## src/rtl/tc08_read_decoder.sv

```systemverilog
// tc08_read_decoder: TU55 read front end that qualifies head lines and decodes marks and 12-bit words.
module tc08_read_decoder #(
  parameter logic [5:0]  MARK_SYNC  = 6'o32,
  parameter logic [5:0]  MARK_DATA  = 6'o70,
  parameter logic [5:0]  MARK_BLOCK = 6'o26,
  parameter logic [5:0]  MARK_ENDZ  = 6'o22,
  parameter logic [31:0] STALL_CLKS = 32'd20000
) (
  input  logic        clk,
  input  logic        rst_l,
  input  logic        rev,
  input  logic        t_trk_rd_pos,
  input  logic        t_trk_rd_neg,
  input  logic        rdmk_rd_pos,
  input  logic        rdmk_rd_neg,
  input  logic        rdd_00_rd_pos,
  input  logic        rdd_00_rd_neg,
  input  logic        rdd_01_rd_pos,
  input  logic        rdd_01_rd_neg,
  input  logic        rdd_02_rd_pos,
  input  logic        rdd_02_rd_neg,
  output logic        line_stb,
  output logic [5:0]  mark_code,
  output logic        mark_stb,
  output logic [11:0] word,
  output logic        word_stb,
  output logic        synced,
  output logic        stalled
);
  typedef enum logic {HUNT, SYNCED} state_t;
  state_t      state;
  logic        a_t_pos, a_t_neg, a_mk_pos, a_mk_neg, b_t_pos, rev_q;
  logic [2:0]  a_d_pos, a_d_neg, d;
  logic [5:0]  msr, msr_n;
  logic [11:0] wsr, wsr_n;
  logic [1:0]  lcnt;
  logic [2:0]  mph;
  logic [31:0] scnt;
  logic        line, mk, rev_chg, stall_hit;

  assign line      = a_t_pos & ~b_t_pos & (a_t_pos ^ a_t_neg);
  assign mk        = (a_mk_pos ^ a_mk_neg) & (a_mk_pos ^ rev);
  assign d         = (a_d_pos ^ a_d_neg) & (a_d_pos ^ {3{rev}});
  assign msr_n     = {msr[4:0], mk};
  assign wsr_n     = {wsr[8:0], d};
  assign rev_chg   = rev ^ rev_q;
  assign stall_hit = ~line & (scnt == STALL_CLKS - 32'd1);
  assign synced    = (state == SYNCED);

  // Head inputs registered twice; stage B only needs the timing level for rising-edge detection.
  always_ff @(posedge clk or negedge rst_l)
    if (!rst_l) begin
      a_t_pos  <= 1'b0;
      a_t_neg  <= 1'b0;
      a_mk_pos <= 1'b0;
      a_mk_neg <= 1'b0;
      a_d_pos  <= '0;
      a_d_neg  <= '0;
      b_t_pos  <= 1'b0;
      rev_q    <= 1'b0;
    end else begin
      a_t_pos  <= t_trk_rd_pos;
      a_t_neg  <= t_trk_rd_neg;
      a_mk_pos <= rdmk_rd_pos;
      a_mk_neg <= rdmk_rd_neg;
      a_d_pos  <= {rdd_00_rd_pos, rdd_01_rd_pos, rdd_02_rd_pos};
      a_d_neg  <= {rdd_00_rd_neg, rdd_01_rd_neg, rdd_02_rd_neg};
      b_t_pos  <= a_t_pos;
      rev_q    <= rev;
    end

  // Stall watchdog: counts clocks since the last line, saturating at STALL_CLKS.
  always_ff @(posedge clk or negedge rst_l)
    if (!rst_l) begin
      scnt    <= '0;
      stalled <= 1'b0;
    end else if (line) begin
      scnt    <= '0;
      stalled <= 1'b0;
    end else begin
      if (scnt != STALL_CLKS) scnt <= scnt + 32'd1;
      if (stall_hit) stalled <= 1'b1;
    end

  // Line shift registers and HUNT/SYNCED framing; rev change and stall abort framing.
  always_ff @(posedge clk or negedge rst_l)
    if (!rst_l) begin
      state     <= HUNT;
      msr       <= '0;
      wsr       <= '0;
      lcnt      <= '0;
      mph       <= '0;
      mark_code <= '0;
      word      <= '0;
      line_stb  <= 1'b0;
      mark_stb  <= 1'b0;
      word_stb  <= 1'b0;
    end else begin
      line_stb <= 1'b0;
      mark_stb <= 1'b0;
      word_stb <= 1'b0;
      if (rev_chg) begin
        state <= HUNT;
        lcnt  <= '0;
        mph   <= '0;
        msr   <= '0;
        wsr   <= '0;
      end else if (stall_hit) begin
        state <= HUNT;
        msr   <= '0;
        wsr   <= '0;
      end else if (line) begin
        line_stb <= 1'b1;
        msr      <= msr_n;
        wsr      <= wsr_n;
        if (state == HUNT) begin
          if (msr_n == MARK_SYNC) begin
            mark_stb  <= 1'b1;
            mark_code <= msr_n;
            state     <= SYNCED;
            lcnt      <= '0;
            mph       <= '0;
          end else if (msr_n == MARK_BLOCK || msr_n == MARK_ENDZ) begin
            mark_stb  <= 1'b1;
            mark_code <= msr_n;
          end
        end else begin
          lcnt <= lcnt + 2'd1;
          mph  <= (mph == 3'd5) ? 3'd0 : mph + 3'd1;
          if (lcnt == 2'd3) begin
            word_stb <= 1'b1;
            word     <= wsr_n;
          end
          if (mph == 3'd5 && msr_n != MARK_DATA) begin
            mark_stb  <= 1'b1;
            mark_code <= msr_n;
            state     <= HUNT;
          end
        end
      end
    end
endmodule

```

## config.mk

```make
export PLATFORM = asap7
export DESIGN_NAME = tc08_read_decoder
export DESIGN_NICKNAME = d
export VERILOG_FILES = /design/src/rtl/tc08_read_decoder.sv
export SDC_FILE = /design/constraint.sdc
export NUM_CORES = 1
export LEC_CHECK = 0
export BUFFER_PORTS_ARGS = -buffer_cell BUFx4_ASAP7_75t_R
export CORE_UTILIZATION = 64
export CORNER = TC
export CTS_BUF_LIST = BUFx4_ASAP7_75t_R BUFx8_ASAP7_75t_R BUFx16f_ASAP7_75t_R
export DETAILED_ROUTE_END_ITERATION = 10
export PLACE_DENSITY = 0.95
export SYNTH_ARGS = -nofsm -noshare
export SYNTH_HDL_FRONTEND = slang
export SYNTH_SLANG_ARGS = --single-unit
```

## constraint.sdc

```tcl
# times in ps, capacitances in fF
create_clock -name clk -period 590 [get_ports clk]
set_clock_uncertainty 5 [all_clocks]
set_input_delay 59 -clock clk [delete_from_list [all_inputs] [get_ports clk]]
set_output_delay 59 -clock clk [all_outputs]
set_load 3 [all_outputs]
```

==> impl_metrics.py, run 1 <==
metrics = {
    "cts": {
        "htree_levels": 3,
        "cts_resized": 0,
        "cts_inserted_buffers": 9,
        "postCtsSetupBuffers": 0,
        "path_clk_slew_ps": 26,
        "cts_tree": "done",
        "cts_hold_buf": 10,
        "cts_root_buffer": "BUFx4",
        "insertion_delay_ps": 64,
        "clock_path_buffers": 2,
        "clock_sinks": 86,
    },
    "floorplan": {
        "die_w_um": 11.4,
        "start_util_pct": 66.0,
        "fp.coreArea_um2": 85.8,
        "dieArea_um2": 130,
        "rows": 34,
        "ios": 36,
        "chipHeight_um": 11.4,
    },
    "finish": {
        "nets": 493,
        "most-common-layout-cells": "86 x DFFASRHQNx1, 86 x TIEHIx1, 47 x INVx1",
        "final_cells": 552,
        "final_area_um2": 67.5,
        "utilization_pct": 78.8,
        "multi_input_area_um2": 21.2,
        "syn_to_final_growth_pct": 19.4,
        "fillers": 360,
        "antenna_cells": 0,
        "layout-drive-gt1-share_pct": 23.8,
        "regArea_um2": 32.6,
    },
    "timing": {
        "setup_violations": 0,
        "hold_violations": 0,
        "tns_ps": 0,
        "period_minus_slack_ps": 405,
        "fin_crit_sh_pct": 68.7,
        "drv_slew": 0,
        "maxSlewHeadroom_pct": 32.4,
        "worst_slew_pin_slew_ps": 216,
        "fmax_mhz": 2470,
        "rsz0062_at_grt": "no",
    },
    "placed_design": {
        "hpwl_um": 618,
        "placed_cells": 526,
        "io_buffers": 35,
        "gp_congestion": 0.567,
        "place_area_um2": 65.3,
    },
    "critical_path": {
        "crit_top_cell": "OR4x1",
        "worstPathArrival_ps": 446,
        "crit_type": "flop to flop",
        "cp_top_family": "simple AND/OR/NAND/NOR gates",
        "max_stage_delay_ps": 83,
        "startpoint_type": "flop",
        "critPathMaxFanout": 7,
        "end_kind": "flop",
        "cp_cell_sequence": "OR5x1, OR4x1, OR4x1, OR4x1, XOR2x2, AND2x4",
        "crit_buf_inv": 0,
        "cp.required_ps": 631,
        "cpMaxStageDelayCell": "DFFASRHQNx1",
    },
    "routing": {
        "vias": 3771,
        "drcViolationCount": 0,
        "via_per_inst": 6.83,
        "wl_per_cell_um": 1.67,
        "final_antenna_net_count": 0,
        "routed_wirelength_um": 921,
        "first_iter_violations": 173,
        "dr.pass1.iters": 2,
    },
    "synthesis": {
        "avgSynthCellArea_um2": 0.163,
        "syn_area_um2": 56.6,
        "synth_cell_types": 24,
        "synth_warnings": 1,
        "yosysSeqAreaShare_pct": 57.6,
        "ys_seq_elements": 86,
        "synth_cells": 346,
    },
    "pwr": {
        "leakagePower_uw": 0.0482,
        "p_per_area_nw_per_um2": 3670,
        "ir_drop_mv": 1.58,
    },
    "worst_hold_path": {
        "hold_class": "input pin to flop",
    },
    "job": {
        "max-cap-violations": 0,
    },
    "run_status": {
        "status": "finished clean",
    },
    "grt": {
        "grt_max_degree": 87,
        "overflow": 0,
        "grt_pass1_wl_um": 1570,
        "grt_pass1_vias": 3418,
        "grtUsageTotal_pct": 8.97,
    },
}
[final cells by class]
class                   instances  share of cell area (%)
multi-input cells             203                    31.4
clock buffers                  11                    1.77
clock inverters                 4                   0.410
flip-flops and latches         86                    48.3
repair buffers                 47                    6.60
tie cells                      86                    5.57
well taps                      68                    2.94
inverters                      47                    3.04
[cells in the mapped netlist]
master	number	area [um2]
DFFASRHQNx1	86	32.6
INVx1	47	2.06
NAND2x1	32	2.80
AND3x1	27	2.36
OA21x2	18	1.84
OAI22x1	16	2.33
OR3x1	13	1.14
OR4x1	13	1.33
OAI21x1	12	1.40
AOI21x1	9	1.05
BUFx2	9	0.656
OR2x2	9	0.787
AND2x2	8	0.700
AND4x1	8	0.816
OA211x2	8	0.933
XOR2x2	8	1.28
NOR2x1	6	0.525
OR5x1	6	0.700
AO21x1	4	0.350
AND5x1	3	0.350
AND2x4	1	0.146
NAND3x1	1	0.160
OA31x2	1	0.219
TIEHIx1	1	0.0437
[metal layers]
metal  part of all wire, %  routed length, um  vias to the layer above  track usage (%)
M7                       0                  0                        -                0
M6                       0                  0                        0                0
M5                     2.8                 26                        0             2.99
M4                      13                116                       27             2.46
M3                      52                479                      307             18.2
M2                      32                298                     2069             20.5
M1                       -                  -                     1368                -
[worst reg2reg max path, stage delays in order (launching register included)]
cell	delay (ps)
DFFASRHQNx1	83
OR5x1	68
OR4x1	60
OR4x1	64
OR4x1	52
XOR2x2	38
AND2x4	18
[power by group]
group          switching [uW]  total [uW]  internal, uW
combinational            18.4        31.5          13.1
clock                    56.0        94.4          38.5
sequential               7.33         122           114
total                    81.7         248           166
[sequential cells by signal, summed over array words and instances (netlist names)]
register   count
mph            3
rev_q          1
lcnt           2
a_mk_neg       1
a_t_neg        1
a_d_pos        3
mark_code      6
mark_stb       1
a_d_neg        3
word_stb       1
word          12
msr            5
line_stb       1
b_t_pos        1
stalled        1
synced         1
a_mk_pos       1
wsr            9
scnt          32
a_t_pos        1
[kinds of logic after synthesis]
logic type / Yosys count / share of synthesized area (%)
flops: 86 / 57.6
other cells: 1 / 0.0773
xor+xnor: 8 / 2.27
buf+inv: 56 / 4.79
compound gates: 68 / 14.4
simple gates: 127 / 20.9
[metrics by stage]
| stage | total power [uW] | worst slack [ps] | hold WS [ps] |
|---|---|---|---|
| after CTS | 246 | 187 | 0.282 |
| after global placement | 154 | 200 | 48.6 |
| after detailed placement | 155 | 194 | 49.7 |
| final | 248 | 185 | 11.1 |
| after floorplan | 147 | 210 | 32.8 |
| after global routing | 255 | 177 | 6.91 |
[path summary, 6_finish.rpt]
check | start | end | slack [ps] | cells after the start
max | scnt[0]$_DFFE_PN0P_ | scnt[31]$_DFFE_PN0P_ | 185 | 6
max reg2reg | scnt[0]$_DFFE_PN0P_ | scnt[31]$_DFFE_PN0P_ | 185 | 6
min reg2reg | a_t_pos$_DFF_PN0_ | b_t_pos$_DFF_PN0_ | 51 | 1
max in group asynchronous | rst_l | scnt[27]$_DFFE_PN0P_ | 501 | 1
min in group asynchronous | rst_l | a_d_pos[1]$_DFF_PN0_ | 21 | 1
min | rdd_01_rd_pos | a_d_pos[1]$_DFF_PN0_ | 11 | 2
Note: power is estimated with default switching activity, not from simulation.
==> run 2: changes to the inputs <==
--- a/config.mk
+++ b/config.mk
@@ -6,11 +6,11 @@
 export NUM_CORES = 1
 export LEC_CHECK = 0
 export BUFFER_PORTS_ARGS = -buffer_cell BUFx4_ASAP7_75t_R
-export CORE_UTILIZATION = 64
+export CORE_UTILIZATION = 54
 export CORNER = TC
 export CTS_BUF_LIST = BUFx4_ASAP7_75t_R BUFx8_ASAP7_75t_R BUFx16f_ASAP7_75t_R
 export DETAILED_ROUTE_END_ITERATION = 10
-export PLACE_DENSITY = 0.95
+export PLACE_DENSITY = 0.89
 export SYNTH_ARGS = -nofsm -noshare
 export SYNTH_HDL_FRONTEND = slang
 export SYNTH_SLANG_ARGS = --single-unit
==> constraint.sdc (replaced) <==
# times in ps, capacitances in fF
create_clock -name clk -period 340 [get_ports clk]
set_clock_uncertainty 5 [all_clocks]
set_input_delay 34 -clock clk [delete_from_list [all_inputs] [get_ports clk]]
set_output_delay 34 -clock clk [all_outputs]
set_load 3 [all_outputs]
==> run 2 against run 1 <==
- core utilization decreased by 9.3 points
- cell area increased by 4.9%
- maximum frequency increased by 20%
- global-route usage decreased by 1.0 points
- register-to-register slack got worse by 180 ps
- worst hold slack got worse by 9.0 ps
- critical path depth unchanged
- highest routed layer unchanged
- clock power increased by 73%
- final cell count increased by 8.0%
- largest cell class unchanged
==> impl_metrics.py, run 2 (synthesis results as in run 1) <==
metrics = {
    "cts": {
        "clock_path_buffers": 2,
        "cts_tree": "done",
        "path_clk_slew_ps": 25,
        "cts_inserted_buffers": 9,
        "cts_root_buffer": "BUFx4",
        "cts_resized": 0,
        "clock_sinks": 86,
        "insertion_delay_ps": 64,
        "htree_levels": 3,
    },
    "floorplan": {
        "ios": 36,
        "chipHeight_um": 12.2,
        "rows": 37,
        "dieArea_um2": 150,
        "start_util_pct": 55.5,
        "die_w_um": 12.2,
        "fp.coreArea_um2": 102,
    },
    "routing": {
        "drcViolationCount": 0,
        "vias": 3823,
        "routed_wirelength_um": 917,
        "first_iter_violations": 156,
        "wl_per_cell_um": 1.54,
        "via_per_inst": 6.41,
        "final_antenna_net_count": 0,
        "dr.pass1.iters": 3,
    },
    "critical_path": {
        "ff2ff_path_depth": 6,
        "r2r_setup_slack_ps": 1,
        "cpMaxStageDelayCell": "DFFASRHQNx1",
        "startpoint_type": "flop",
        "crit_buf_inv": 0,
        "max_stage_delay_ps": 64,
        "reg2reg_from": "scnt[11]$_DFFE_PN0P_",
        "cp_cell_sequence": "OR5x1, OR4x1, OR4x1, OR4x1, XOR2x2, AND2x4",
        "crit_type": "flop to flop",
        "crit_top_cell": "OR4x1",
        "end_kind": "flop",
        "reg2reg_to": "scnt[31]$_DFFE_PN0P_",
        "worstPathArrival_ps": 381,
        "cp_top_family": "simple AND/OR/NAND/NOR gates",
        "cp.required_ps": 382,
        "critPathMaxFanout": 4,
    },
    "timing": {
        "timing.hold.ws_ps": 2.05,
        "period_minus_slack_ps": 339,
        "setup_violations": 0,
        "maxSlewHeadroom_pct": 28.8,
        "tns_ps": 0,
        "hold_violations": 0,
        "worst_slew_pin_slew_ps": 228,
        "fin_crit_sh_pct": 99.7,
        "worst_slack_ps": 1.02,
        "fmax_mhz": 2950,
        "rsz0062_at_grt": "yes",
        "drv_slew": 0,
    },
    "pwr": {
        "swShare_pct": 32.3,
        "leakagePower_uw": 0.0538,
        "clkPwrFrac_pct": 36.8,
        "pwr-share-comb_pct": 16.7,
        "p_seq_share_pct": 46.5,
        "p_per_area_nw_per_um2": 6230,
        "ir_drop_mv": 3.03,
        "power.net_switching_uw": 143,
        "p_int_uw": 299,
    },
    "grt": {
        "overflow": 0,
        "grt_pass1_wl_um": 1570,
        "grt_max_degree": 87,
        "grt_pass1_vias": 3543,
        "grtUsageTotal_pct": 7.97,
    },
    "finish": {
        "multi_input_area_um2": 21.2,
        "regArea_um2": 32.6,
        "syn_to_final_growth_pct": 25.3,
        "antenna_cells": 0,
        "largest_reg_flops": 32,
        "most-common-layout-cells": "86 x DFFASRHQNx1, 86 x TIEHIx1, 47 x INVx1",
        "final_area_um2": 70.9,
        "layout-drive-gt1-share_pct": 29.3,
        "reg_top3": "scnt x32, word x12, wsr x9",
        "utilization_pct": 69.5,
        "largest_register": "scnt",
        "nets": 531,
        "fillers": 485,
    },
    "job": {
        "max-cap-violations": 0,
    },
    "placed_design": {
        "place_area_um2": 67.5,
        "gp_congestion": 0.573,
        "io_buffers": 35,
        "dpl_worst_slack_ps": 6.48,
        "hpwl_um": 648,
    },
    "run_status": {
        "status": "finished clean",
    },
    "worst_hold_path": {
        "hold_class": "input pin to async pin",
    },
}
run 2: how the worst max path moves through the flow:
stage / from / to / slack [ps] / cells past startpoint
3_3_place_gp: scnt[4]$_DFFE_PN0P_ / scnt[31]$_DFFE_PN0P_ / 13 / 6
6_report: scnt[11]$_DFFE_PN0P_ / scnt[31]$_DFFE_PN0P_ / 1 / 6
5_1_grt: scnt[11]$_DFFE_PN0P_ / scnt[31]$_DFFE_PN0P_ / -4 / 6
3_5_place_dp: scnt[11]$_DFFE_PN0P_ / scnt[31]$_DFFE_PN0P_ / 6 / 6
4_1_cts: scnt[11]$_DFFE_PN0P_ / scnt[31]$_DFFE_PN0P_ / 1 / 6
2_1_floorplan: scnt[0]$_DFFE_PN0P_ / scnt[31]$_DFFE_PN0P_ / -40 / 6
run 2: power by group through the flow:
| stage | combinational, uW | clock (uW) | sequential (uW) |
|---|---|---|---|
| detailed placement | 69.1 | 0 | 211 |
| finish | 73.7 | 163 | 205 |
| CTS | 73.3 | 164 | 205 |
| global placement | 67.3 | 0 | 211 |
| global route | 78.2 | 172 | 206 |
| floorplan | 39.8 | 0 | 216 |
run 2: area by class of cell:
class / instances / area share [%]
clock buffers: 11 / 1.69
clock inverters: 4 / 0.391
inverters: 47 / 2.90
multi-input cells: 203 / 29.9
flip-flops and latches: 86 / 46.0
well taps: 74 / 3.04
tie cells: 86 / 5.31
repair buffers: 85 / 10.7
run 2: what timing repair did:
action,CTS,global route
hold endpoints to repair,11,1
hold buffers,22,1
setup buffers,0,2
endpoints found under the setup margin,0,2
run 2: per-stage QoR:
| step | cells | total power [uW] |
|---|---|---|
| global placement | 556 | 278 |
| detailed placement | 556 | 281 |
| floorplan | 431 | 255 |
| finish | 596 | 442 |
| global route | 596 | 457 |
| CTS | 593 | 443 |
run 2: metal layers:
metal | up-vias | wire length [um] | track usage (%)
M7 | - | 0 | 0
M6 | 0 | 0 | 0
M5 | 0 | 33 | 3.51
M4 | 30 | 98 | 1.76
M3 | 260 | 463 | 15.5
M2 | 2089 | 321 | 18.6
M1 | 1444 | - | -
==> run 3: changes to the inputs <==
--- a/config.mk
+++ b/config.mk
@@ -6,10 +6,13 @@
 export NUM_CORES = 1
 export LEC_CHECK = 0
 export BUFFER_PORTS_ARGS = -buffer_cell BUFx4_ASAP7_75t_R
-export CORE_UTILIZATION = 54
+export CELL_PAD_IN_SITES_DETAIL_PLACEMENT = 0
+export CELL_PAD_IN_SITES_GLOBAL_PLACEMENT = 1
+export CORE_UTILIZATION = 45
 export CORNER = TC
 export CTS_BUF_LIST = BUFx4_ASAP7_75t_R BUFx8_ASAP7_75t_R BUFx16f_ASAP7_75t_R
 export DETAILED_ROUTE_END_ITERATION = 10
+export GPL_ROUTABILITY_DRIVEN = 0
 export PLACE_DENSITY = 0.89
 export SYNTH_ARGS = -nofsm -noshare
 export SYNTH_HDL_FRONTEND = slang
==> run 3 against run 2 <==
- the flow now finishes with violations (negative hold slack)
- clock power rose by 4%
- largest power group unchanged
- critical path depth is the same
- global-route usage down 1.1 points
- sequential power about the same
- clock-buffer cell count increased by 1
- register-to-register slack gained 3 ps
- cell area rose by 0.35%
- via count fell by 0.65%
- highest routed layer unchanged
==> impl_metrics.py, run 3 (synthesis results as in run 1) <==
metrics = {
    "run_status": {
        "status": "finished, violations left",
        "violations": "negative hold slack",
    },
    "routing": {
        "drcViolationCount": 0,
        "dr.pass1.iters": 4,
        "wl_per_cell_um": 1.56,
        "routed_wirelength_um": 937,
        "via_per_inst": 6.31,
        "vias": 3798,
        "final_antenna_net_count": 0,
        "first_iter_violations": 110,
    },
    "critical_path": {
        "crit_buf_inv": 0,
        "critPathMaxFanout": 4,
        "cp_cell_sequence": "OR5x1, OR4x1, OR4x1, OR4x1, XOR2x2, AND2x4",
        "end_kind": "flop",
        "cp.required_ps": 382,
        "cp_top_family": "simple AND/OR/NAND/NOR gates",
        "crit_type": "flop to flop",
        "startpoint_type": "flop",
        "r2r_setup_slack_ps": 4,
        "crit_top_cell": "OR4x1",
        "cpMaxStageDelayCell": "DFFASRHQNx1",
        "max_stage_delay_ps": 63,
        "worstPathArrival_ps": 378,
    },
    "cts": {
        "insertion_delay_ps": 64,
        "cts_inserted_buffers": 9,
        "cts_tree": "done",
        "clock_sinks": 86,
        "htree_levels": 3,
        "path_clk_slew_ps": 24,
        "clock_path_buffers": 2,
        "cts_root_buffer": "BUFx4",
        "postCtsSetupBuffers": 0,
        "cts_resized": 0,
    },
    "timing": {
        "worst_slew_pin_slew_ps": 212,
        "maxSlewHeadroom_pct": 33.6,
        "fin_crit_sh_pct": 98.9,
        "hold_violations": 2,
        "period_minus_slack_ps": 336,
        "timing.hold.ws_ps": -1.05,
        "drv_slew": 0,
        "rsz0062_at_grt": "yes",
        "tns_ps": 0,
        "setup_violations": 0,
        "fmax_mhz": 2970,
        "worst_slack_ps": 3.69,
    },
    "grt": {
        "grt_pass1_wl_um": 1600,
        "grt_pass1_vias": 3559,
        "overflow": 0,
        "grt_max_degree": 87,
        "grtUsageTotal_pct": 6.91,
    },
    "finish": {
        "fillers": 643,
        "nets": 529,
        "reg_top3": "scnt x32, word x12, wsr x9",
        "largest_reg_flops": 32,
        "antenna_cells": 0,
        "syn_to_final_growth_pct": 25.7,
        "layout-drive-gt1-share_pct": 29.0,
        "final_area_um2": 71.1,
        "largest_register": "scnt",
        "most-common-layout-cells": "86 x DFFASRHQNx1, 86 x TIEHIx1, 47 x INVx1",
    },
    "pwr": {
        "ir_drop_mv": 3.29,
        "leakagePower_uw": 0.0538,
        "p_per_area_nw_per_um2": 6330,
    },
    "floorplan": {
        "rows": 41,
        "dieArea_um2": 175,
        "die_w_um": 13.2,
        "start_util_pct": 45.7,
        "chipHeight_um": 13.2,
        "fp.coreArea_um2": 124,
        "ios": 36,
    },
    "job": {
        "max-cap-violations": 0,
    },
    "placed_design": {
        "hpwl_um": 666,
        "place_area_um2": 67.8,
        "dpl_worst_slack_ps": 5.62,
        "io_buffers": 35,
    },
    "worst_hold_path": {
        "hold_class": "input pin to async pin",
    },
}
## run 3: cell type report
class / instances / area (um2) / area share [%]
well taps: 82 / 2.39 / 3.36
multi-input cells: 203 / 21.2 / 29.8
inverters: 47 / 2.06 / 2.89
clock buffers: 12 / 1.37 / 1.93
flip-flops and latches: 86 / 32.6 / 45.8
tie cells: 86 / 3.76 / 5.29
repair buffers: 83 / 7.49 / 10.5
clock inverters: 3 / 0.233 / 0.328
## run 3: per-stage QoR
stage	utilization [%]	power, uW	cells
after floorplan	-	255	431
after detailed placement	54.8	281	564
after global routing	57.5	467	602
after global placement	54.8	280	564
after CTS	57.4	453	601
final	57.5	450	602
## run 3: worst reg2reg max path: stages, from the launching register on
cell and delay, ps:
DFFASRHQNx1 63, OR5x1 54, OR4x1 51, OR4x1 47, OR4x1 46, XOR2x2 37
AND2x4 18
## run 3: power breakdown
part | switching [uW] | leakage (uW) | internal, uW
Combinational | 40.6 | 0.0388 | 33.8
Clock | 94.5 | 0.00193 | 75.9
Sequential | 6.76 | 0.0131 | 199
Total | 142 | 0.0538 | 308
## run 3: repair_timing
action                                 in CTS  in global routing
hold buffers                               22                  1
setup endpoints to repair                   0                  1
endpoints found under the hold margin      11                  1
## run 3: per-layer routing
metal  vias to the layer above  track usage [%]  routed length, um
M1                        1440                -                  -
M2                        2164             15.8                359
M3                         164             13.7                485
M4                          30             2.10                 62
M5                           0             2.60                 30
M6                           0                0                  0
M7                           -                0                  0
## run 3: final timing paths
| check | startpoint | to | cells past startpoint |
|---|---|---|---|
| max reg2reg | scnt[4]$_DFFE_PN0P_ | scnt[31]$_DFFE_PN0P_ | 6 |
| min | rst_l | a_d_pos[1]$_DFF_PN0_ | 1 |
| min in group clk | t_trk_rd_neg | a_t_neg$_DFF_PN0_ | 3 |
| min reg2reg | a_t_pos$_DFF_PN0_ | b_t_pos$_DFF_PN0_ | 1 |
| max in group asynchronous | rst_l | mark_code[2]$_DFFE_PN0P_ | 1 |
| max | scnt[4]$_DFFE_PN0P_ | scnt[31]$_DFFE_PN0P_ | 6 |
